<file path="src/rtl/csr_pkg.sv">
// ---------------------------------------------------------------------------
// csr_pkg
// Shared CSR definitions for the counter / ID block and the CSR register file:
//   - 12-bit CSR address constants (machine counters, user counter aliases,
//     ID registers and the trap-handling CSRs owned by the register file)
//   - default MISA value (RV32I) and the counter width
//   - csr_half(): selects the low or high 32-bit word of a 64-bit counter
// ---------------------------------------------------------------------------
package csr_pkg;

    localparam int unsigned CSR_CNT_W = 64;

    localparam logic [31:0] MISA_DEFAULT = 32'h4000_0100;

    // Machine trap setup / handling (owned by the register file)
    localparam logic [11:0] CSR_MSTATUS   = 12'h300;
    localparam logic [11:0] CSR_MISA      = 12'h301;
    localparam logic [11:0] CSR_MIE       = 12'h304;
    localparam logic [11:0] CSR_MTVEC     = 12'h305;
    localparam logic [11:0] CSR_MSCRATCH  = 12'h340;
    localparam logic [11:0] CSR_MEPC      = 12'h341;
    localparam logic [11:0] CSR_MCAUSE    = 12'h342;
    localparam logic [11:0] CSR_MTVAL     = 12'h343;
    localparam logic [11:0] CSR_MIP       = 12'h344;

    // Machine counters
    localparam logic [11:0] CSR_MCYCLE    = 12'hB00;
    localparam logic [11:0] CSR_MINSTRET  = 12'hB02;
    localparam logic [11:0] CSR_MCYCLEH   = 12'hB80;
    localparam logic [11:0] CSR_MINSTRETH = 12'hB82;

    // User counter aliases
    localparam logic [11:0] CSR_CYCLE     = 12'hC00;
    localparam logic [11:0] CSR_TIME      = 12'hC01;
    localparam logic [11:0] CSR_INSTRET   = 12'hC02;
    localparam logic [11:0] CSR_CYCLEH    = 12'hC80;
    localparam logic [11:0] CSR_TIMEH     = 12'hC81;
    localparam logic [11:0] CSR_INSTRETH  = 12'hC82;

    // Machine information registers
    localparam logic [11:0] CSR_MVENDORID = 12'hF11;
    localparam logic [11:0] CSR_MARCHID   = 12'hF12;
    localparam logic [11:0] CSR_MIMPID    = 12'hF13;
    localparam logic [11:0] CSR_MHARTID   = 12'hF14;

    // Word select for split 64-bit counter reads
    function automatic logic [31:0] csr_half(input logic [CSR_CNT_W-1:0] v,
                                             input logic                 sel_hi);
        logic [31:0] w;
        if (sel_hi) begin
            w = v[63:32];
        end else begin
            w = v[31:0];
        end
        return w;
    endfunction

endpackage

</file>
<file path="src/rtl/csr_counter_ro_if.sv">
// ---------------------------------------------------------------------------
// csr_counter_ro_if
// Read bus between the CSR register file (master) and the read-only counter /
// ID source (slave).
//   csr_ro_addr  master -> slave  12-bit CSR address
//   csr_ro_data  slave  -> master 32-bit read data, combinational
// ---------------------------------------------------------------------------
interface csr_counter_ro_if;

    logic [11:0] csr_ro_addr;
    logic [31:0] csr_ro_data;

    modport master (
        output csr_ro_addr,
        input  csr_ro_data
    );

    modport slave (
        input  csr_ro_addr,
        output csr_ro_data
    );

endinterface

</file>
<file path="src/rtl/csr_counter64.sv">
// ---------------------------------------------------------------------------
// csr_counter64
// Free-running 64-bit counter with enable; wraps to 0 with no flag. The carry
// into the upper word is part of the same single-cycle add.
//   clock    system clock
//   reset_n  asynchronous active-low reset, clears the count
//   inc_en   count +1 on this rising edge
//   value    registered count
// ---------------------------------------------------------------------------
module csr_counter64
    import csr_pkg::*;
(
    input  logic                 clock,
    input  logic                 reset_n,
    input  logic                 inc_en,
    output logic [CSR_CNT_W-1:0] value
);

    logic [CSR_CNT_W-1:0] r_value;

    // Count register: +1 when enabled, otherwise hold
    always_ff @(posedge clock or negedge reset_n) begin
        if (!reset_n) begin
            r_value <= 64'd0;
        end else if (inc_en) begin
            r_value <= r_value + 64'd1;
        end else begin
            r_value <= r_value;
        end
    end

    assign value = r_value;

endmodule

</file>
<file path="src/rtl/csr_counter_ro.sv">
// ---------------------------------------------------------------------------
// csr_counter_ro
// Read-only CSR source: mcycle, minstret, (optional) time, and constant ID
// registers, decoded combinationally onto csr_ro_data. Reads see the
// registered counter value, i.e. before the current cycle's increment.
//
// Build option: define CSR_USER_COUNTER_EN to build the time prescaler and
// counter and to decode the user aliases cycle/time/instret (C00..C82).
// Without it those addresses read 0 and no time logic exists.
//
// Ports
//   clock          system clock
//   reset_n        asynchronous active-low reset
//   bus            csr_counter_ro_if.slave (csr_ro_addr in, csr_ro_data out)
//   instr_retire   one pulse per retired instruction
//   count_inhibit  mcountinhibit image: [0] CY, [1] TM (ignored), [2] IR
// ---------------------------------------------------------------------------
module csr_counter_ro
    import csr_pkg::*;
#(
    parameter logic [31:0] HART_ID   = 32'h0000_0000,
    parameter logic [31:0] MISA_VAL  = MISA_DEFAULT,
    parameter logic [31:0] VENDOR_ID = 32'h0000_0000,
    parameter int unsigned TIME_DIV  = 16
)(
    input  logic                   clock,
    input  logic                   reset_n,
    csr_counter_ro_if.slave        bus,
    input  logic                   instr_retire,
    input  logic [2:0]             count_inhibit
);

    logic [CSR_CNT_W-1:0] w_mcycle;
    logic [CSR_CNT_W-1:0] w_minstret;
    logic                 w_cy_inc;
    logic                 w_ir_inc;
    logic [31:0]          w_rd_data;
    logic                 w_unused_tm;

    assign w_cy_inc    = ~count_inhibit[0];
    assign w_ir_inc    = instr_retire & ~count_inhibit[2];
    // time is never inhibited, so the TM bit has no effect
    assign w_unused_tm = count_inhibit[1];

    csr_counter64 u_mcycle (
        .clock   (clock),
        .reset_n (reset_n),
        .inc_en  (w_cy_inc),
        .value   (w_mcycle)
    );

    csr_counter64 u_minstret (
        .clock   (clock),
        .reset_n (reset_n),
        .inc_en  (w_ir_inc),
        .value   (w_minstret)
    );

`ifdef CSR_USER_COUNTER_EN
    localparam logic [15:0] PRESC_LAST = 16'(TIME_DIV - 1);

    logic [15:0]          r_presc;
    logic                 w_presc_wrap;
    logic [CSR_CNT_W-1:0] w_time;

    // With TIME_DIV == 1 PRESC_LAST is 0, so the wrap fires every clock
    assign w_presc_wrap = (r_presc == PRESC_LAST);

    // Time prescaler: 0..TIME_DIV-1, free running
    always_ff @(posedge clock or negedge reset_n) begin
        if (!reset_n) begin
            r_presc <= 16'd0;
        end else if (w_presc_wrap) begin
            r_presc <= 16'd0;
        end else begin
            r_presc <= r_presc + 16'd1;
        end
    end

    csr_counter64 u_time (
        .clock   (clock),
        .reset_n (reset_n),
        .inc_en  (w_presc_wrap),
        .value   (w_time)
    );
`else
    localparam int unsigned unused_time_div = TIME_DIV;
`endif

    // Read decode, zero latency; unknown addresses read 0
    always_comb begin
        w_rd_data = 32'h0000_0000;
        case (bus.csr_ro_addr)
            CSR_MCYCLE:    w_rd_data = csr_half(w_mcycle, 1'b0);
            CSR_MCYCLEH:   w_rd_data = csr_half(w_mcycle, 1'b1);
            CSR_MINSTRET:  w_rd_data = csr_half(w_minstret, 1'b0);
            CSR_MINSTRETH: w_rd_data = csr_half(w_minstret, 1'b1);
            CSR_MISA:      w_rd_data = MISA_VAL;
            CSR_MVENDORID: w_rd_data = VENDOR_ID;
            CSR_MARCHID:   w_rd_data = 32'h0000_0000;
            CSR_MIMPID:    w_rd_data = 32'h0000_0000;
            CSR_MHARTID:   w_rd_data = HART_ID;
`ifdef CSR_USER_COUNTER_EN
            CSR_CYCLE:     w_rd_data = csr_half(w_mcycle, 1'b0);
            CSR_CYCLEH:    w_rd_data = csr_half(w_mcycle, 1'b1);
            CSR_TIME:      w_rd_data = csr_half(w_time, 1'b0);
            CSR_TIMEH:     w_rd_data = csr_half(w_time, 1'b1);
            CSR_INSTRET:   w_rd_data = csr_half(w_minstret, 1'b0);
            CSR_INSTRETH:  w_rd_data = csr_half(w_minstret, 1'b1);
`endif
            default:       w_rd_data = 32'h0000_0000;
        endcase
    end

    assign bus.csr_ro_data = w_rd_data;

endmodule

</file>
<file path="src/flat_wrapper.sv">
// flat-port wrapper written by rule: the top's interface ports become plain ports
module csr_counter_ro_flat import csr_pkg::*;
#(
    parameter logic [31:0] HART_ID   = 32'h0000_0000,
    parameter logic [31:0] MISA_VAL  = MISA_DEFAULT,
    parameter logic [31:0] VENDOR_ID = 32'h0000_0000,
    parameter int unsigned TIME_DIV  = 16
)
  (clock, reset_n, instr_retire, count_inhibit, bus_csr_ro_addr, bus_csr_ro_data);
  csr_counter_ro_if bus_i ();
  input  logic clock;
  input  logic reset_n;
  input  logic instr_retire;
  input  logic [2:0] count_inhibit;
  input wire logic [$bits(bus_i.csr_ro_addr)-1:0] bus_csr_ro_addr;
  output wire logic [$bits(bus_i.csr_ro_data)-1:0] bus_csr_ro_data;
  assign bus_i.csr_ro_addr = bus_csr_ro_addr;
  assign bus_csr_ro_data = bus_i.csr_ro_data;
  csr_counter_ro #(.HART_ID(HART_ID), .MISA_VAL(MISA_VAL), .VENDOR_ID(VENDOR_ID), .TIME_DIV(TIME_DIV)) u_core (.clock(clock), .reset_n(reset_n), .bus(bus_i), .instr_retire(instr_retire), .count_inhibit(count_inhibit));
endmodule
</file>
<file path="config.mk">
export PLATFORM = ihp-sg13g2
export DESIGN_NAME = csr_counter_ro_flat
export DESIGN_NICKNAME = d
export VERILOG_FILES = /design/src/rtl/csr_pkg.sv /design/src/rtl/csr_counter_ro_if.sv /design/src/rtl/csr_counter64.sv /design/src/rtl/csr_counter_ro.sv /design/src/flat_wrapper.sv
export SDC_FILE = /design/constraint.sdc
export NUM_CORES = 1
export LEC_CHECK = 0
export BUFFER_PORTS_ARGS = -buffer_cell sg13g2_buf_2
export CAP_MARGIN = 20
export CELL_PAD_IN_SITES_DETAIL_PLACEMENT = 0
export CELL_PAD_IN_SITES_GLOBAL_PLACEMENT = 2
export CORE_MARGIN = 22
export CORE_UTILIZATION = 45
export CTS_BUF_LIST = sg13g2_buf_16
export CTS_CLUSTER_SIZE = 7
export DETAILED_ROUTE_END_ITERATION = 8
export PLACE_DENSITY = 0.9
export SYNTH_ARGS = -nofsm -noshare
export SYNTH_HDL_FRONTEND = slang
export SYNTH_SLANG_ARGS = --single-unit
</file>
<file path="constraint.sdc">
create_clock -name clock -period 2.1 [get_ports clock]
set_input_delay 0.42 -clock clock [delete_from_list [all_inputs] [get_ports clock]]
set_output_delay 0.42 -clock clock [all_outputs]
set_load 0.02 [all_outputs]
</file>
==> results.json, run 1 <==
{
  "numCtsBuffers": 49,
  "instances_no_fill": 822,
  "p_seq_frac": 0.429,
  "gp_congestion": 0.513,
  "grtUsageTotal": 0.0762,
  "design_area_sq_um": 15300,
  "cts_buffer_depth": 3,
  "fin_crit_sh": 0.942,
  "dr_total_vias": 5584,
  "min_path_type": "reg -> reg",
  "start_kind": "input pin",
  "intPower_mw": 6.87,
  "drt-initial-drc-count": 333,
  "fin_total_pwr_mw": 8.17,
  "hpwlAfterDp_microns": 18800,
  "drv_slew": 0,
  "yosys_warnings": 1,
  "synth_nets": 730,
  "layout-drive-gt1-share": 0.162,
  "worstSetupEndpointType": "primary output",
  "clkTransAtPathRegs_ns": 0.02,
  "outcome": "finished, violations left",
  "layout_commonest_cell": "dfrbpq_1",
  "worstMarginPinSlew_ns": 0.444,
  "start_util": 0.455,
  "grt_start_max_net_pins": 17,
  "postRouteAntennaNets": 0,
  "combPwrFrac": 0.023,
  "relSlewSlack": 0.823,
  "nWellTaps": 0,
  "violations": "max-fanout violations",
  "finalWorstPathRequiredPeriod_ns": 1.98,
  "dp_slack_ns": 0.146,
  "drt-pass1-iter-count": 4,
  "die_area_sq_um": 44800,
  "antenna_cells": 0,
  "antenna_found_initial": 0,
  "boundaryPins": 50,
  "htree_levels": 5,
  "p_per_area_nw_per_um2": 533,
  "p_sw_mw": 1.29,
  "ys_ff_latch": 128,
  "drv_cap": 0,
  "swShare": 0.158,
  "grt_first_pass_wirelength_microns": 39200,
  "dp.cells": 773,
  "netlist.area_leader.share": 0.496,
  "core_sq_um": 27800,
  "avgSynthCellArea_sq_um": 17.8,
  "crit_type": "in -> out",
  "fin_ws_ns": 0.122,
  "clk_latency_ns": 0.29,
  "cts_num_sinks": 128,
  "syn_area_sq_um": 12600,
  "cts_tree": "built",
  "dieWidth_microns": 212,
  "synthTopCellsByArea": "dfrbpq_1, xnor2_1, xor2_1, a22oi_1, nand3_1",
  "max_clock_freq_mhz": 506,
  "grt-ovfl-total": 0,
  "final_util": 0.551,
  "routed_via_density": 6.79,
  "timing.hold.ws_ns": 0.275,
  "yosysSeqAreaShare": 0.496,
  "rsz0062_at_grt": "no",
  "area_growth_pct": 21.2,
  "io_buffers": 48,
  "drv_fanout": 1,
  "required_ns": 1.68,
  "nets": 842,
  "clockPowerShare": 0.548,
  "skew_ns": 0.00704,
  "drc": 0,
  "post-cts-setup-buffers": 0,
  "whs_path_depth": 1,
  "reg2reg_depth": 7,
  "ir_drop_v": 0.0125,
  "cts_hold_buf": 0,
  "crit_arrival_ns": 1.56,
  "place_area_sq_um": 13100,
  "syn_inst": 712,
  "die_h_microns": 212,
  "grt_pass1_vias": 5685,
  "synth_cell_type_count": 27,
  "cts_resized": 0,
  "synth_largest_area_cell": "dfrbpq_1",
  "tns_ns": 0,
  "crit_fanout": 8,
  "root_buffer": "buf_16",
  "std_cell_rows": 44,
  "setup_viol": 0,
  "fillers": 1439,
  "hold_viol": 0,
  "final_cell_mix": "dfrbpq_1, xnor2_1, a22oi_1",
  "drt-wirelength-per-cell_microns": 30.6,
  "totalWireLength_microns": 25100,
  "cellLeakagePower_nw": 897
}
cell families (layout without fill, tap and decap cells):
kind of cell	after synthesis	in the layout	share of synthesized area
xor gates and xnor gates	128	128	0.147
buffers and inverters	86	196	0.0564
and+or+nand+nor	276	276	0.224
AOI/OAI and AO/OA	94	94	0.0765
DFF	128	128	0.496
state kept, by name (all words and copies together) (netlist names):
register / cells
u_core.u_mcycle.value: 64
u_core.u_minstret.value: 64
worst max-delay path: stages:
cell and delay, ns:
buf_2 0.06, or3_1 0.16, nor2_1 0.11, buf_8 0.12
buf_2 0.12, buf_1 0.19, a22oi_1 0.12, o21ai_1 0.13
buf_2 0.13
worst paths after layout:
kind / startpoint / to / slack [ns]
max reg2reg: u_core.u_minstret.value[2]$_DFFE_PN0P_ / u_core.u_minstret.value[42]$_DFFE_PN0P_ / 0.29
max: bus_csr_ro_addr[2] / bus_csr_ro_data[7] / 0.12
max in group asynchronous: reset_n / u_core.u_mcycle.value[55]$_DFFE_PN0N_ / 1.08
min reg2reg: u_core.u_minstret.value[63]$_DFFE_PN0P_ / u_core.u_minstret.value[63]$_DFFE_PN0P_ / 0.28
min: u_core.u_minstret.value[63]$_DFFE_PN0P_ / u_core.u_minstret.value[63]$_DFFE_PN0P_ / 0.28
min in group asynchronous: reset_n / u_core.u_mcycle.value[37]$_DFFE_PN0N_ / 0.40
cell usage after synthesis:
| library cell | instances |
|---|---|
| a22oi_1 | 64 |
| and2_1 | 10 |
| and3_1 | 5 |
| and4_1 | 8 |
| buf_1 | 37 |
| buf_2 | 14 |
| buf_4 | 6 |
| buf_8 | 4 |
| dfrbpq_1 | 128 |
| inv_1 | 25 |
| nand2_1 | 39 |
| nand2b_1 | 3 |
| nand3_1 | 44 |
| nand3b_1 | 1 |
| nand4_1 | 32 |
| nor2_1 | 23 |
| nor2b_2 | 1 |
| nor3_1 | 23 |
| nor3_2 | 10 |
| nor4_1 | 17 |
| nor4_2 | 11 |
| o21ai_1 | 30 |
| or2_1 | 34 |
| or3_1 | 8 |
| or4_1 | 7 |
| xnor2_1 | 78 |
| xor2_1 | 50 |
power groups by stage:
stage | registers (mW) | clock network, mW | logic, mW
floorplan | 3.49 | 0 | 0.153
global placement | 3.52 | 0 | 0.178
detailed placement | 3.53 | 0 | 0.184
CTS | 3.51 | 4.49 | 0.185
global route | 3.52 | 4.61 | 0.205
finish | 3.51 | 4.48 | 0.184
routing by layer:
| layer | track usage | wire [microns] | part of all wire |
|---|---|---|---|
| Metal2 | 0.194 | 13500 | 0.54 |
| Metal5 | 0 | 0 | 0 |
| Metal3 | 0.120 | 11000 | 0.44 |
| Metal4 | 0 | 604 | 0.024 |
cell type report:
type,count,area [sq um],area share
Sequential cell,128,6270,0.409
Multi-Input combinational cell,498,5660,0.369
Clock buffer,49,2220,0.145
Timing Repair Buffer,122,1030,0.0672
Inverter,25,136,0.00889
No activity file was read; power rests on OpenSTA's default activity.
==> run 2, diff against run 1 <==
--- a/config.mk
+++ b/config.mk
@@ -7,14 +7,12 @@
 export LEC_CHECK = 0
 export BUFFER_PORTS_ARGS = -buffer_cell sg13g2_buf_2
 export CAP_MARGIN = 20
-export CELL_PAD_IN_SITES_DETAIL_PLACEMENT = 0
-export CELL_PAD_IN_SITES_GLOBAL_PLACEMENT = 2
 export CORE_MARGIN = 22
-export CORE_UTILIZATION = 45
+export CORE_UTILIZATION = 50
 export CTS_BUF_LIST = sg13g2_buf_16
 export CTS_CLUSTER_SIZE = 7
 export DETAILED_ROUTE_END_ITERATION = 8
-export PLACE_DENSITY = 0.9
+export PLACE_DENSITY = 0.73
 export SYNTH_ARGS = -nofsm -noshare
 export SYNTH_HDL_FRONTEND = slang
 export SYNTH_SLANG_ARGS = --single-unit
==> results.json, run 2 (synthesis gave the netlist of run 1 again) <==
{
  "gp_congestion": 0.520,
  "grt_first_pass_wirelength_microns": 40000,
  "clk_latency_ns": 0.30,
  "die_h_microns": 203,
  "hold_viol": 0,
  "cts_buffer_depth": 3,
  "die_area_sq_um": 41200,
  "cpMaxStageDelayCell": "buf_1",
  "drt-pass1-iter-count": 5,
  "dp.cells": 778,
  "swShare": 0.158,
  "wl_metal2_microns": 13700,
  "relSlewSlack": 0.827,
  "skew_ns": 0.0251,
  "critical-path-top-delay-family": "buffers and inverters",
  "clkTransAtPathRegs_ns": 0.02,
  "nets": 847,
  "max_clock_freq_mhz": 510,
  "finalWorstPathRequiredPeriod_ns": 1.96,
  "antenna_found_initial": 0,
  "fin_crit_sh": 0.933,
  "drv_cap": 0,
  "drv_fanout": 1,
  "std_cell_rows": 41,
  "hpwlAfterDp_microns": 19100,
  "design_area_sq_um": 15400,
  "clockPowerShare": 0.547,
  "wl_metal3_microns": 10900,
  "numCtsBuffers": 49,
  "core_sq_um": 24600,
  "crit_arrival_ns": 1.54,
  "root_buffer": "buf_16",
  "place_area_sq_um": 13100,
  "dr_total_vias": 5774,
  "htree_levels": 5,
  "boundaryPins": 50,
  "crit_type": "in -> out",
  "fin_total_pwr_mw": 8.16,
  "cellLeakagePower_nw": 708,
  "cpPeakStageDelay_ns": 0.26,
  "antenna_cells": 0,
  "fillers": 1139,
  "layout_commonest_cell": "dfrbpq_1",
  "combPwrFrac": 0.023,
  "area_growth_pct": 21.7,
  "path_buf_inv": 4,
  "intPower_mw": 6.87,
  "layout-drive-gt1-share": 0.161,
  "start_kind": "input pin",
  "crit_fanout": 8,
  "r2r_slack_ns": 0.32,
  "start_util": 0.513,
  "grtUsageTotal": 0.0829,
  "outcome": "finished, violations left",
  "totalWireLength_microns": 25700,
  "drt-wirelength-per-cell_microns": 31.1,
  "p_seq_frac": 0.430,
  "cts_num_sinks": 128,
  "required_ns": 1.68,
  "io_buffers": 48,
  "drc": 0,
  "post-cts-setup-buffers": 0,
  "violations": "max-fanout violations",
  "min_path_type": "reg -> reg",
  "nWellTaps": 0,
  "multi_input_area_sq_um": 5680,
  "postRouteAntennaNets": 0,
  "drt-initial-drc-count": 370,
  "tns_ns": 0,
  "routed_via_density": 6.98,
  "grt_start_max_net_pins": 17,
  "p_per_area_nw_per_um2": 531,
  "drv_slew": 0,
  "cts_tree": "built",
  "p_sw_mw": 1.29,
  "worstSetupEndpointType": "primary output",
  "rsz0062_at_grt": "no",
  "path_cells": "buf_2 > nor4_2 > buf_1 > buf_1 > a22oi_1 > or2_1 > o21ai_1 > buf_2",
  "metal4_length_microns": 1100,
  "ir_drop_v": 0.00801,
  "grt_pass1_vias": 5760,
  "grt-ovfl-total": 0,
  "dieWidth_microns": 203,
  "instances_no_fill": 827,
  "worstMarginPinSlew_ns": 0.434,
  "final_util": 0.625,
  "setup_viol": 0,
  "regArea_sq_um": 6270,
  "final_cell_mix": "dfrbpq_1, xnor2_1, buf_1"
}
==> run 2: cell types whose count changed in the layout (fill, tap and decap cells not counted), sizes merged <==
cell  delta
buf      +5
==> run 2: stage by stage <==
step,hold WS (ns),worst slack (ns)
after CTS,0.287,0.0345
final,0.289,0.140
after detailed placement,0.277,0.0658
after floorplan,0.256,0.422
after global placement,0.275,0.163
after global routing,0.295,0.0639
==> run 2: area by class of cell <==
cell class	instances	share of cell area
Timing Repair Buffer	127	0.0699
Inverter	25	0.00885
Clock buffer	49	0.144
Multi-Input combinational cell	498	0.369
Sequential cell	128	0.408
==> run 2: worst register-to-register path, delay by kind of cell, from the launching register on <==
family / cells / stage delay [ns]
XOR/XNOR: 1 / 0.17
buffers and inverters: 1 / 0.13
flip-flops: 1 / 0.23
AND/OR/NAND/NOR: 4 / 1.12
==> run 2: final timing paths <==
check	start	to	cells after the start
max	bus_csr_ro_addr[2]	bus_csr_ro_data[21]	8
min	u_core.u_mcycle.value[63]$_DFFE_PN0N_	u_core.u_mcycle.value[63]$_DFFE_PN0N_	1
max reg2reg	u_core.u_mcycle.value[15]$_DFFE_PN0N_	u_core.u_mcycle.value[59]$_DFFE_PN0N_	6
min reg2reg	u_core.u_mcycle.value[63]$_DFFE_PN0N_	u_core.u_mcycle.value[63]$_DFFE_PN0N_	1
max in group asynchronous	reset_n	u_core.u_minstret.value[22]$_DFFE_PN0P_	3
min in group asynchronous	reset_n	u_core.u_minstret.value[32]$_DFFE_PN0P_	1
==> run 2: power by group through the flow <==
stage | clock [mW] | sequential, mW | combinational, mW
floorplan | 0 | 3.49 | 0.153
global placement | 0 | 3.52 | 0.177
detailed placement | 0 | 3.53 | 0.188
CTS | 4.48 | 3.50 | 0.190
global route | 4.60 | 3.52 | 0.210
finish | 4.47 | 3.51 | 0.191
==> run 2: routing by layer <==
metal   vias to the layer above  share of wire  GRT usage
Metal2                     2741           0.53      0.217
Metal3                      195           0.42      0.124
Metal4                        2          0.043    0.00171
Metal5                        -        0.00093          0
Metal1                     2836              -          -
==> run 2: repair_timing <==
item	4_1_cts	5_1_grt
setup endpoints to repair	0	24
gates resized for setup	0	3
hold buffers	0	0
